==> src/rtl/microwave_time_entry_if.sv <==
// Keypad/timer-side signal bundle for microwave_time_entry.
// master = keypad and timer environment, slave = the entry block.
interface microwave_time_entry_if;
  logic       key_valid;
  logic [3:0] key_code;
  logic       start;
  logic       cancel;
  logic       zero;
  logic [3:0] uni_sec;
  logic [3:0] dez_sec;
  logic [3:0] min;
  logic       load;
  logic       enable;
  logic       cnt_clear;
  logic       key_err;
  logic       done;
  logic       busy;

  modport master (
    output key_valid, key_code, start, cancel, zero,
    input  uni_sec, dez_sec, min, load, enable, cnt_clear, key_err, done, busy
  );

  modport slave (
    input  key_valid, key_code, start, cancel, zero,
    output uni_sec, dez_sec, min, load, enable, cnt_clear, key_err, done, busy
  );
endinterface

==> src/rtl/microwave_time_entry.sv <==
// Keypad time entry and run control for the microwave countdown timer.
// Optional macro QUICK_START_EN: start with 0:00 loads a 30-second quick start.
module microwave_time_entry #(
  parameter int DONE_CYCLES = 4,
  parameter int MAX_DEZ     = 5
) (
  input  logic                   clk,
  input  logic                   clear_n,
  microwave_time_entry_if.slave  bus
);
  localparam int CW = (DONE_CYCLES > 1) ? $clog2(DONE_CYCLES) : 1;
  localparam logic [CW-1:0] CNT_LAST = CW'(DONE_CYCLES - 1);

  typedef enum logic [2:0] {IDLE, ENTRY, LOAD, RUN, PAUSED, DONE} state_t;

  state_t        state_reg, state_next;
  logic [3:0]    uni_reg, uni_next;
  logic [3:0]    dez_reg, dez_next;
  logic [3:0]    min_reg, min_next;
  logic          armed_reg, armed_next;
  logic [CW-1:0] cnt_reg, cnt_next;
  logic          load_reg, load_next;
  logic          enable_reg, enable_next;
  logic          cnt_clear_reg, cnt_clear_next;
  logic          key_err_reg, key_err_next;
  logic          done_reg, done_next;
  logic          busy_reg, busy_next;
  logic          digits_zero;

  assign digits_zero = (uni_reg == 4'd0) && (dez_reg == 4'd0) && (min_reg == 4'd0);

  always_ff @(posedge clk) begin
    if (!clear_n) begin
      state_reg     <= IDLE;
      uni_reg       <= '0;
      dez_reg       <= '0;
      min_reg       <= '0;
      armed_reg     <= 1'b0;
      cnt_reg       <= '0;
      load_reg      <= 1'b0;
      enable_reg    <= 1'b0;
      cnt_clear_reg <= 1'b0;
      key_err_reg   <= 1'b0;
      done_reg      <= 1'b0;
      busy_reg      <= 1'b0;
    end else begin
      state_reg     <= state_next;
      uni_reg       <= uni_next;
      dez_reg       <= dez_next;
      min_reg       <= min_next;
      armed_reg     <= armed_next;
      cnt_reg       <= cnt_next;
      load_reg      <= load_next;
      enable_reg    <= enable_next;
      cnt_clear_reg <= cnt_clear_next;
      key_err_reg   <= key_err_next;
      done_reg      <= done_next;
      busy_reg      <= busy_next;
    end
  end

  always_comb begin
    state_next     = state_reg;
    uni_next       = uni_reg;
    dez_next       = dez_reg;
    min_next       = min_reg;
    armed_next     = armed_reg;
    cnt_next       = cnt_reg;
    cnt_clear_next = 1'b0;
    key_err_next   = 1'b0;

    case (state_reg)
      IDLE, ENTRY: begin
        if (bus.cancel) begin
          state_next     = IDLE;
          uni_next       = '0;
          dez_next       = '0;
          min_next       = '0;
          cnt_clear_next = 1'b1;
        end else if (bus.start) begin
          if (digits_zero) begin
`ifdef QUICK_START_EN
            min_next   = 4'd0;
            dez_next   = 4'd3;
            uni_next   = 4'd0;
            state_next = LOAD;
`endif
          end else begin
            state_next = LOAD;
          end
        end else if (bus.key_valid) begin
          // The current units digit becomes tens-of-seconds, so it must fit mod-6.
          if (bus.key_code > 4'd9 || uni_reg > 4'(MAX_DEZ)) begin
            key_err_next = 1'b1;
          end else begin
            min_next   = dez_reg;
            dez_next   = uni_reg;
            uni_next   = bus.key_code;
            state_next = ENTRY;
          end
        end
      end
      LOAD: begin
        state_next = RUN;
        armed_next = 1'b0;
      end
      RUN: begin
        if (bus.cancel) begin
          state_next = PAUSED;
        end else if (!armed_reg) begin
          // Timer may still show the stale 0:00 while loading; skip one zero sample.
          armed_next = 1'b1;
        end else if (bus.zero) begin
          state_next = DONE;
          cnt_next   = '0;
        end
      end
      PAUSED: begin
        if (bus.cancel) begin
          state_next     = IDLE;
          uni_next       = '0;
          dez_next       = '0;
          min_next       = '0;
          cnt_clear_next = 1'b1;
        end else if (bus.start) begin
          state_next = RUN;
        end
      end
      DONE: begin
        if (bus.cancel || cnt_reg == CNT_LAST) begin
          state_next = IDLE;
          uni_next   = '0;
          dez_next   = '0;
          min_next   = '0;
        end else begin
          cnt_next = cnt_reg + 1'b1;
        end
      end
      default: state_next = IDLE;
    endcase

    load_next   = (state_next == LOAD);
    enable_next = (state_next == RUN);
    done_next   = (state_next == DONE);
    busy_next   = (state_next == LOAD) || (state_next == RUN) ||
                  (state_next == PAUSED) || (state_next == DONE);
  end

  assign bus.uni_sec   = uni_reg;
  assign bus.dez_sec   = dez_reg;
  assign bus.min       = min_reg;
  assign bus.load      = load_reg;
  assign bus.enable    = enable_reg;
  assign bus.cnt_clear = cnt_clear_reg;
  assign bus.key_err   = key_err_reg;
  assign bus.done      = done_reg;
  assign bus.busy      = busy_reg;
endmodule
==> src/flat_wrapper.sv <==
// flat-port wrapper written by rule: the top's interface ports become plain ports
module microwave_time_entry_flat 
#(
  parameter int DONE_CYCLES = 4,
  parameter int MAX_DEZ     = 5
)
  (clk, clear_n, bus_key_valid, bus_key_code, bus_start, bus_cancel, bus_zero, bus_uni_sec, bus_dez_sec, bus_min, bus_load, bus_enable, bus_cnt_clear, bus_key_err, bus_done, bus_busy);
  microwave_time_entry_if bus_i ();
  input  logic clk;
  input  logic clear_n;
  input wire logic [$bits(bus_i.key_valid)-1:0] bus_key_valid;
  input wire logic [$bits(bus_i.key_code)-1:0] bus_key_code;
  input wire logic [$bits(bus_i.start)-1:0] bus_start;
  input wire logic [$bits(bus_i.cancel)-1:0] bus_cancel;
  input wire logic [$bits(bus_i.zero)-1:0] bus_zero;
  output wire logic [$bits(bus_i.uni_sec)-1:0] bus_uni_sec;
  output wire logic [$bits(bus_i.dez_sec)-1:0] bus_dez_sec;
  output wire logic [$bits(bus_i.min)-1:0] bus_min;
  output wire logic [$bits(bus_i.load)-1:0] bus_load;
  output wire logic [$bits(bus_i.enable)-1:0] bus_enable;
  output wire logic [$bits(bus_i.cnt_clear)-1:0] bus_cnt_clear;
  output wire logic [$bits(bus_i.key_err)-1:0] bus_key_err;
  output wire logic [$bits(bus_i.done)-1:0] bus_done;
  output wire logic [$bits(bus_i.busy)-1:0] bus_busy;
  assign bus_i.key_valid = bus_key_valid;
  assign bus_i.key_code = bus_key_code;
  assign bus_i.start = bus_start;
  assign bus_i.cancel = bus_cancel;
  assign bus_i.zero = bus_zero;
  assign bus_uni_sec = bus_i.uni_sec;
  assign bus_dez_sec = bus_i.dez_sec;
  assign bus_min = bus_i.min;
  assign bus_load = bus_i.load;
  assign bus_enable = bus_i.enable;
  assign bus_cnt_clear = bus_i.cnt_clear;
  assign bus_key_err = bus_i.key_err;
  assign bus_done = bus_i.done;
  assign bus_busy = bus_i.busy;
  microwave_time_entry #(.DONE_CYCLES(DONE_CYCLES), .MAX_DEZ(MAX_DEZ)) u_core (.clk(clk), .clear_n(clear_n), .bus(bus_i));
endmodule
==> config.mk <==
export PLATFORM = asap7
export DESIGN_NAME = microwave_time_entry_flat
export DESIGN_NICKNAME = d
export VERILOG_FILES = /design/src/rtl/microwave_time_entry_if.sv /design/src/rtl/microwave_time_entry.sv /design/src/flat_wrapper.sv
export SDC_FILE = /design/constraint.sdc
export NUM_CORES = 1
export LEC_CHECK = 0
export BUFFER_PORTS_ARGS = -buffer_cell BUFx2_ASAP7_75t_R
export CORE_MARGIN = 2
export CORE_UTILIZATION = 55
export CORNER = TC
export CTS_CLUSTER_SIZE = 40
export DETAILED_ROUTE_END_ITERATION = 12
export GPL_TIMING_DRIVEN = 0
export PLACE_DENSITY = 0.81
export SLEW_MARGIN = 20
export SYNTH_ARGS = -nofsm -noshare
export SYNTH_HDL_FRONTEND = slang
export SYNTH_SLANG_ARGS = --single-unit
export TNS_END_PERCENT = 10
==> constraint.sdc <==
# times in ps, capacitances in fF
create_clock -name clk -period 360 [get_ports clk]
set_clock_uncertainty 5 [all_clocks]
set_input_delay 36 -clock clk [delete_from_list [all_inputs] [get_ports clk]]
set_output_delay 36 -clock clk [all_outputs]
set_load 10 [all_outputs]
==> run summary, run 1 <==
The H-tree depth reported by CTS came out at 1. The launch point of the worst hold path is clear_n. 0 antenna diodes ended up in the layout.

The width of the die was 9.73 um. In this run the critical register-to-register path is captured at u_core.bus.dez_sec[0]. Buffers inserted during clock tree synthesis total 3. The clock latency of the later-clocked register in the worst-skew pair was 49 ps. The floorplan step set the die height to 9.73 um. The transition time of the tightest slew-check pin was 53.1 ps. The post-detailed-placement half-perimeter wirelength was 276 um; the count of port buffers added during placement was 26.

Before antenna repair, the detailed router went through 3 iterations. After synthesis, the largest area contributor takes up 38.8% of total cell area. TritonCTS built the clock tree. In this run, the number of DRC markers left after iteration 0 of detailed routing was 28. The worst hold path passes through 2 cells. Using the TritonRoute via totals, the vias-per-cell ratio works out to 6.07. The tools report the setup TNS after final layout as 0 ps. The number of warnings issued by yosys was 1. Yosys attributes the largest share of cell area to DFFHQNx1 (39%), AND3x1 (7.8%), INVx1 (7.3%). The critical path is of the flip-flop to flip-flop type. The register bit count reported by yosys is 24. Summed over all instances, the cell type with the most area after synthesis is DFFHQNx1. For the finished layout, the period the worst path requires is 282 ps. The logs give 0.492 for the weighted congestion reported at the end of routability-driven placement and 38.8% for the share of synthesized area occupied by flip-flops and latches. In this run the critical register-to-register path is launched from u_core.cnt_reg[0]. Share of cells above drive strength 1: 44.0%. In this run the worst hold path is classified as input port to flip-flop. Excluding fillers, the count of instances in the completed layout stands at 222. Counting tap cells, the placed design contains a total of 217 instances. The run finished with clean final reports. In the layout the commonest cells are BUFx2 (38), INVx1 (30), DFFHQNx1 (24).

Counting cells, the worst reg-to-reg path comes to 6. CTS placed an instance of BUFx2 at the clock tree root. Measured against its own limit, the worst slew margin works out to 83.4%. The tools report the total count of max-transition violations in the final report as 0. Power spread over the standard cell area amounts to 7130 nW/um2.

The maximum fanout along the worst path was 10. In this run the static leakage power is 0.0212 uW. The via count of the first global-routing pass was 1164; the number of filler instances in the final layout was 160.

Portion of the clock cycle consumed by the worst path in the final layout: 78.3%. The routed layout has 1347 vias. The floorplan step defined a core boundary enclosing 30.6 um2. The count of nets left with antenna violations once routing finished came out at 0. The arrival time of data at the critical path endpoint was 328 ps. For the worst setup path, the data required time is 406 ps. The final hold violation count is 0. The clock drives 24 sinks. The initial utilization of the core area, before any placement, comes to 58.9%. Setup repair after global routing left no endpoint under its margin. The floorplan has 20 rows. After detailed routing, the number of remaining DRC violations is 0. Counting every net in the synthesized netlist gives 161.

For the global-route usage over all layers, the log shows 4.35%. In this run the worst setup path begins at u_core.cnt_reg[0]. Dividing the synthesized area by the synthesized cell count gives 0.119 um2. Entering global routing, the biggest net connects 13 pins. After global routing the overflow that remains totals 0. In this run, distinct cell masters in the synthesized netlist total 27. The tools report the clock tree buffer depth as 2. The area of the mapped netlist was 18.0 um2.

Clock input transition at the sequential cells of the worst setup and hold paths: 35 ps. The kind of start point of the critical path is a flip-flop. Setup violations remaining at the end of the flow were counted as 0. The wire length per cell after detailed routing is 1.56 um.

The worst setup path is captured at a flip-flop. The worst-case IR drop observed on VDD is 0.00446 V. After technology mapping, the gate count stands at 151. In this run the worst setup path terminates at u_core.bus.dez_sec[0].

Relative to the synthesized area, the layout overhead comes to 19.0%. Static timing analysis puts the maximum clock frequency at 3550 MHz. The tools report the final-stage net count as 194. The total wire length came out at 347 um. The count of maximum capacitance violations is 0.

The die covers 94.6 um2. The register-to-register path setup slack was 78 ps; the count of pins on the block boundary was 28. The leading cell type in the layout, fill and taps excluded was BUFx2. The first global-routing pass estimated 546 um of wire.
[layout make-up]
class                   count  area, um2  area share, %
inverters                  30       1.31           6.11
multi-input cells          87       8.84           41.2
flip-flops and latches     24       7.00           32.6
well taps                  40       1.17           5.43
repair buffers             28       2.04           9.51
plain buffers              10      0.889           4.14
clock buffers               3      0.219           1.02
[per-stage QoR]
step / cell area (um2) / hold slack, ps / total power [uW] / util [%] / setup slack [ps]
floorplan: 18.0 / 35.0 / 118 / - / 95.0
global placement: 21.1 / 53.5 / 125 / 68.9 / 87.2
detailed placement: 21.1 / 53.5 / 125 / 68.9 / 83.9
CTS: 21.4 / 1.76 / 153 / 69.9 / 82.0
global route: 21.5 / 1.11 / 157 / 70.1 / 74.6
finish: 21.5 / 3.90 / 153 / 70.1 / 77.9
[where the power goes]
part,internal (uW),total (uW),switching [uW]
Combinational,14.9,38.3,23.3
Sequential,82.4,83.7,1.31
Clock,8.75,31.0,22.2
[worst min path at each step]
stage | end | slack (ps)
final | u_core.state_reg[2] | 4
after global routing | u_core.state_reg[2] | 1
after CTS | u_core.bus.key_err | 2
after detailed placement | u_core.bus.cnt_clear | 53
after global placement | u_core.bus.cnt_clear | 54
after floorplan | u_core.state_reg[2] | 35
[worst max-delay path, cell delays in order (launching register included)]
cell	delay (ps)
DFFHQNx1	74
NOR2x1	20
OR5x2	69
OA211x2	49
BUFx6f	23
AND3x1	19
AO21x2	25
[repair_timing]
item | 4_1_cts | 5_1_grt
endpoints found under the setup margin | 0 | 0
endpoints found under the hold margin | 1 | 1
setup buffers | 0 | 0
hold buffers | 1 | 1
gates resized for setup | 0 | 0
[cell families (layout without fill, tap and decap cells)]
family	after synthesis	count (layout)	share of synthesized area, %
and+or+nand+nor	53	53	27.5
buffers and inverters	40	71	12.2
AOI/OAI and AO/OA	34	34	21.5
DFF	24	24	38.8
[metal layers]
| metal | wire, um | vias up | global-route usage (%) |
|---|---|---|---|
| M6 | 0 | 0 | 0 |
| M3 | 149 | 97 | 7.71 |
| M1 | - | 571 | - |
| M7 | 0 | - | 0 |
| M5 | 8 | 0 | 1.47 |
| M4 | 36 | 16 | 1.83 |
| M2 | 153 | 663 | 10.2 |
[synth_stat cells]
cell	number
AND2x2	14
AND3x1	16
AND4x1	5
AND5x1	4
AO21x1	3
AO21x2	10
AO221x1	1
AO22x1	1
AO32x1	1
AOI211x1	1
AOI22x1	1
BUFx2	7
BUFx3	1
BUFx6f	2
DFFHQNx1	24
INVx1	30
NAND2x1	4
NAND3x1	1
NOR2x1	2
OA211x2	6
OA21x2	6
OA31x2	1
OAI21x1	3
OR2x2	1
OR3x1	4
OR4x1	1
OR5x2	1
Power figures use the tool's default switching activity.
==> run 2, diff against run 1 <==
==> constraint.sdc (replaced) <==
# times in ps, capacitances in fF
create_clock -name clk -period 275 [get_ports clk]
set_clock_uncertainty 5 [all_clocks]
set_input_delay 27.5 -clock clk [delete_from_list [all_inputs] [get_ports clk]]
set_output_delay 27.5 -clock clk [all_outputs]
set_load 10 [all_outputs]
==> run summary, run 2 (same netlist as run 1, synthesis figures left out) <==
IR analysis of the VDD net gives a maximum drop of 0.00589 V. Pin placement for this block handled 28 I/O pins. The run gives 226 as the filler-free cell count of the finished design. The flow ran to the end, and the final reports show no timing, DRC or antenna violations. At the end of routability-driven placement, the weighted congestion stood at 0.492.

For the pin with the worst max-slew slack, the measured transition is 52.4 ps. The tools report the kind of start point of the critical path as a flip-flop. The share of cells above drive strength 1 is 45.7%, and the clock net sink count is 24.

The largest stage delay on the critical path was 67 ps; the via count of the first global-routing pass was 1187. On the final layout, the worst hold slack is 2.24 ps. The tools report the final-stage net count as 198. Effective utilization at floorplan: 58.9%. Global routing finished with a remaining overflow of 0. Arrival time of data at the critical path endpoint: 315 ps.

Traced cell by cell, the critical path runs through INVx2, OR5x2, OA211x2, BUFx6f, AND3x1, AO21x2. The wire length per cell after detailed routing is 1.56 um. For this run, design rule violations remaining after detail routing come to 0. After detailed routing, the total wire length is 353 um. The region available for standard cell placement spans 30.6 um2. The number of buffers added by the clock tree synthesis step was 3. The number of failing setup endpoints in the final timing report is 0. Power spread over the standard cell area amounts to 9230 nW/um2.

The number of cells on the worst reg-to-reg path is 6. Clock tree synthesis selected as its root buffer the cell BUFx2. After routing the design area is 21.8 um2. The final hold violation count was 0.

The type of the setup path with the least slack is flip-flop to flip-flop. The total count of max-transition violations in the final report is 0. The post-detailed-placement half-perimeter wirelength was 276 um; the number of DRC markers after the initial detailed-route iteration was 22. Entering global routing, the biggest net connects 13 pins. The number of placed instances, taps included, is 217. The worst hold path belongs to the class input port to flip-flop. The die area is 94.6 um2. For the count of maximum capacitance violations, the log shows 0.

Port buffering added 26 buffers. The run gives 201 uW as the power consumption. The worst path needs 269 ps of the cycle, external delays included. The worst path required time was 321 ps. The H-tree depth reported by CTS is 1, and the hold-critical path depth is 3. Summing all placed instances gives a cell area of 21.1 um2. TritonCTS built the clock tree. Vertical die dimension: 9.73 um.

The standard cell with the maximum stage delay on the critical path is OR5x2. The repair_antennas step left the layout with diodes totalling 0. The area growth from synthesis to layout is 20.9%.

Sort of element at the end of the critical path: a flip-flop. For the cell row count, the log shows 20. Setup repair after global routing left no endpoint under its margin.

Headroom to the max-slew limit came out at 83.6%. At the later pin of the worst-skew pair, clock insertion delay measures 49 ps. The count of TritonRoute iterations in the first routing pass came out at 3. Summed over all failing endpoints, the final setup total negative slack is 0 ps. The clock tree buffer depth was 2; the maximum fanout along the worst path was 10.

Leaving out fill and tap cells, the most frequent cells in the layout are BUFx2 (40), INVx1 (29), DFFHQNx1 (24). The first-pass GRT wire length came out at 555 um. The remaining number of nets flagged by the antenna check after routing was 0; the global-route usage over all layers was 4.42%. The portion of the clock cycle consumed by the worst path in the final layout came out at 97.9%.

The peak clock frequency supported by timing came out at 3720 MHz. Leakage power of the design: 0.0217 uW. The clock input transition at the sequential cells of the worst setup and hold paths is 39 ps, and the width of the die is 9.73 um. Summing over every cut layer, the via total after detailed routing is 1361.

The per-cell via count in the routed design is 6.02. The library cell used most frequently in the layout, excluding fill and tap cells, is BUFx2.
run 2: layer usage:
metal  GRT usage, %  wire length (um)  vias to the layer above  share of wire [%]
M1                -                 -                      579                  -
M2             10.2               157                      682                 44
M3             7.89               152                       86                 43
M4             1.91                35                       14                9.9
M5             1.47                 8                        0                2.3
M6                0                 0                        0                  0
M7                0                 0                        -                  0
run 2: final cells by class:
cell class	instances	area [um2]
inverters	30	1.33
clock buffers	3	0.219
flip-flops and latches	24	7.00
fillers	156	8.82
repair buffers	32	2.35
multi-input cells	87	8.84
plain buffers	10	0.904
well taps	40	1.17
run 2: critical path, delay by kind of cell (launching register included):
family,cells,cell delay (ps)
AND/OR/NAND/NOR,2,85
AO/OA/AOI/OAI,2,74
buffers and inverters,2,41
flip-flops,1,65
run 2: power breakdown:
part	total [uW]	internal, uW	switching, uW
Clock	40.5	11.5	29.0
Combinational	51.1	20.4	30.7
Sequential	110	108	1.81
run 2: repair_timing:
item	in CTS	in global routing
gates cloned	0	0
hold endpoints to repair	5	1
hold buffers	4	1
setup buffers	1	0
gates resized for setup	0	2
endpoints found under the setup margin	10	10
run 2: path summary, 6_finish.rpt:
path / start / slack [ps] / to
max reg2reg: u_core.state_reg[1] / 6 / u_core.bus.dez_sec[0]
min: bus_key_code[2] / 2 / u_core.bus.uni_sec[2]
min reg2reg: u_core.bus.dez_sec[3] / 61 / u_core.bus.dez_sec[3]
max: u_core.state_reg[1] / 6 / u_core.bus.dez_sec[0]
run 2: through the flow:
stage          worst slack, ps  util, %
2_1_floorplan             10.0        -
3_3_place_gp              2.19     68.9
3_5_place_dp             -1.07     68.9
4_1_cts                   2.45     70.9
5_1_grt                  0.492     71.2
6_report                  5.87     71.2
==> run 3, diff against run 2 <==
--- a/config.mk
+++ b/config.mk
@@ -6,7 +6,7 @@
 export NUM_CORES = 1
 export LEC_CHECK = 0
 export BUFFER_PORTS_ARGS = -buffer_cell BUFx2_ASAP7_75t_R
-export CORE_MARGIN = 2
+export CORE_MARGIN = 0.75
 export CORE_UTILIZATION = 55
 export CORNER = TC
 export CTS_CLUSTER_SIZE = 40
==> constraint.sdc (replaced) <==
# times in ps, capacitances in fF
create_clock -name clk -period 330 [get_ports clk]
set_clock_uncertainty 5 [all_clocks]
set_input_delay 33 -clock clk [delete_from_list [all_inputs] [get_ports clk]]
set_output_delay 33 -clock clk [all_outputs]
set_load 10 [all_outputs]
==> run summary, run 3 (same netlist as run 1, synthesis figures left out) <==
The detailed router placed 1358 vias in this run. After detailed routing, the average wire length per cell comes to 1.39 um. The startpoint identified for the worst hold timing path is bus_key_code[0].

Overall overflow remaining after global route: 0. The area added between synthesis and finish was 20.1%; the M4 usage was 2.53%. Leaving out fill and tap cells, the most frequent cell in the layout is BUFx2. The antenna diode count is 0, and the power spent charging and discharging nets is 52.1 uW. The die covers 52.2 um2. The tools report the sort of element at the end of the critical path as a flip-flop. The tools report the count of TritonRoute iterations in the first routing pass as 3. For the pin with the worst max-slew slack, the measured transition is 50.7 ps.

The sequential cells in the finished layout cover a total of 7.00 um2. The final hold violation count came out at 0. Timing startpoint of the critical path: u_core.cnt_reg[0]. The floorplan has 20 rows. Max-cap violations in this run came to 0.

Summed over all failing endpoints, the final setup total negative slack is 0 ps. The footprint of the multi-input gates was 8.84 um2. After legalization and detailed placement, the total HPWL measured 237 um. The run finished with clean final reports.

The tree is rooted in a BUFx2. The clock network accounts for 23.3% of the total power. Setup repair after global routing left no endpoint under its margin. Using the TritonRoute via totals, the vias-per-cell ratio works out to 6.06. For the worst setup path, the data arrival time is 314 ps.

Global routing used 7.84% of the available tracks across all layers. The tools report the combinational group share of total power as 24.1%. Count of port buffers added during placement: 26.

The signal on the critical path passes through NOR2x1, OR5x2, AND2x2, OAI21x1, BUFx2, AO21x2. In this run, flip-flops and latches consume 52.6% of the power. Of all nets on the critical path, the largest fanout is 10. The number of buffers added by the clock tree synthesis step is 3, and the M2 routed wirelength after detailed routing is 133 um. In the final design database the tool counted 195 nets. IR analysis of the VDD net gives a maximum drop of 0.00504 V. In the layout the commonest cells are BUFx2 (39), INVx1 (30), DFFHQNx1 (24). The layer flagged by global routing as most heavily used is M2. In this run the count of I/O pins placed on the die edge is 28. Setup violations remaining at the end of the flow were counted as 0. The run gives 224 as the filler-free cell count of the finished design. The detailed-route DRC error count was 0. The class of the most critical hold timing path was input port to flip-flop. The run gives 121 uW as the cell-internal power. The largest stage delay on the critical path was 75 ps. The width of the die is 7.23 um, and the first-pass GRT wire length is 535 um. The count of nets left with antenna violations once routing finished came out at 0. The clock reaches the later pin of the worst-skew pair after 50 ps.

The logs give 178 for the number of filler instances in the final layout and 18.9% for the global routing M2 resource utilization. The startpoint identified for the worst register-to-register timing path is u_core.cnt_reg[0]. The clock input transition at the sequential cells of the worst setup and hold paths was 42 ps. The via count of the first global-routing pass is 1279. In this run the deepest clock path goes through 2 buffers. The largest individual stage delay along the critical path comes from the cell DFFHQNx1. Overall power consumption after layout is estimated at 173 uW. The effective utilization at floorplan was 58.9%. Dividing total power by cell area gives a power density of 8010 nW/um2.

For flop-to-flop paths, the worst setup slack is 50 ps. The total area inside the core boundary comes to 30.6 um2. The share of cells above drive strength 1 is 44.6%, and the total count of max-transition violations in the final report is 0. The H-tree depth reported by CTS is 1, and the total placed cells including tap cells is 217. In this run the static leakage power is 0.0214 uW. Subtracting the final worst setup slack from the clock period gives 280 ps. The kind of cell with the highest combined delay along the critical path is simple AND/OR/NAND/NOR gates. Worst path required time: 364 ps.

The logs give 24 for the clock net sink count and 138 um for the routed length on M3. TritonCTS built the clock tree. The total wire length was 312 um. For this run, global-route usage on M3 was measured as 14.6%. The M4 wire length was 30 um; the number of DRC markers after the initial detailed-route iteration was 40. Type of the setup path with the least slack: flip-flop to flip-flop. Post-CTS repair changed the size of 0 cells. STA classifies the critical path startpoint as a flip-flop. At the end of routability-driven placement, the weighted congestion stood at 0.507. Headroom to the max-slew limit came out at 84.2%. Entering global routing, the biggest net connects 14 pins. The combined buffer and inverter count along the critical path is 1. The fraction of power spent switching nets came out at 30.1%. The die is 7.23 um tall.

The portion of the clock cycle consumed by the worst path in the final layout works out to 84.9%. Static timing analysis puts the maximum clock frequency at 3570 MHz. Hold timing on the final database bottoms out at a slack of 5.34 ps.
run 3: cell count changes in the layout (fill, tap and decap cells not counted), sizes merged:
cell and delta:
BUF -2
run 3: worst paths after layout:
check                                              to  cells after the start
worst max-delay path            u_core.bus.dez_sec[0]                      6
worst min-delay path            u_core.bus.uni_sec[0]                      3
worst max register to register  u_core.bus.dez_sec[0]                      6
worst min register to register  u_core.bus.dez_sec[3]                      2
run 3: repair_timing:
item | CTS | global route
hold endpoints to repair | 4 | 0
setup endpoints to repair | 0 | 0
setup buffers | 0 | 0
hold buffers | 3 | 0
run 3: layout make-up:
| cell class | instances | area share (%) |
|---|---|---|
| clock buffer | 4 | 1.55 |
| sequential | 24 | 32.3 |
| buffer | 10 | 4.11 |
| timing repair buffer | 29 | 9.76 |
| tap | 40 | 5.39 |
| multi-input combinational | 87 | 40.8 |
| inverter | 30 | 6.06 |
run 3: power groups by stage:
stage / Sequential [uW] / Clock, uW / Combinational, uW
floorplan: 95.1 / 0 / 33.4
global placement: 95.3 / 0 / 40.8
detailed placement: 95.3 / 0 / 41.0
CTS: 91.3 / 41.2 / 41.7
global route: 91.5 / 43.8 / 43.5
finish: 91.3 / 40.4 / 41.8
run 3: per-stage QoR:
| stage | cell area (um2) | setup WS, ps | utilization [%] |
|---|---|---|---|
| final | 21.7 | 50.0 | 70.7 |
| after global routing | 21.7 | 40.4 | 70.7 |
| after CTS | 21.7 | 51.3 | 70.7 |
| after detailed placement | 21.1 | 54.8 | 68.9 |
| after global placement | 21.1 | 57.1 | 68.9 |
| after floorplan | 18.0 | 65.0 | - |
run 3: worst min-delay path, stage by stage:
cell and delay (ps):
BUFx2 15, AND3x1 14, AO21x2 19
run 3: routing by layer:
metal / part of all wire, % / vias up
M7: 0 / -
M6: 0 / 0
M5: 2.9 / 0
M4: 9.6 / 21
M3: 44 / 92
M2: 43 / 671
M1: - / 574
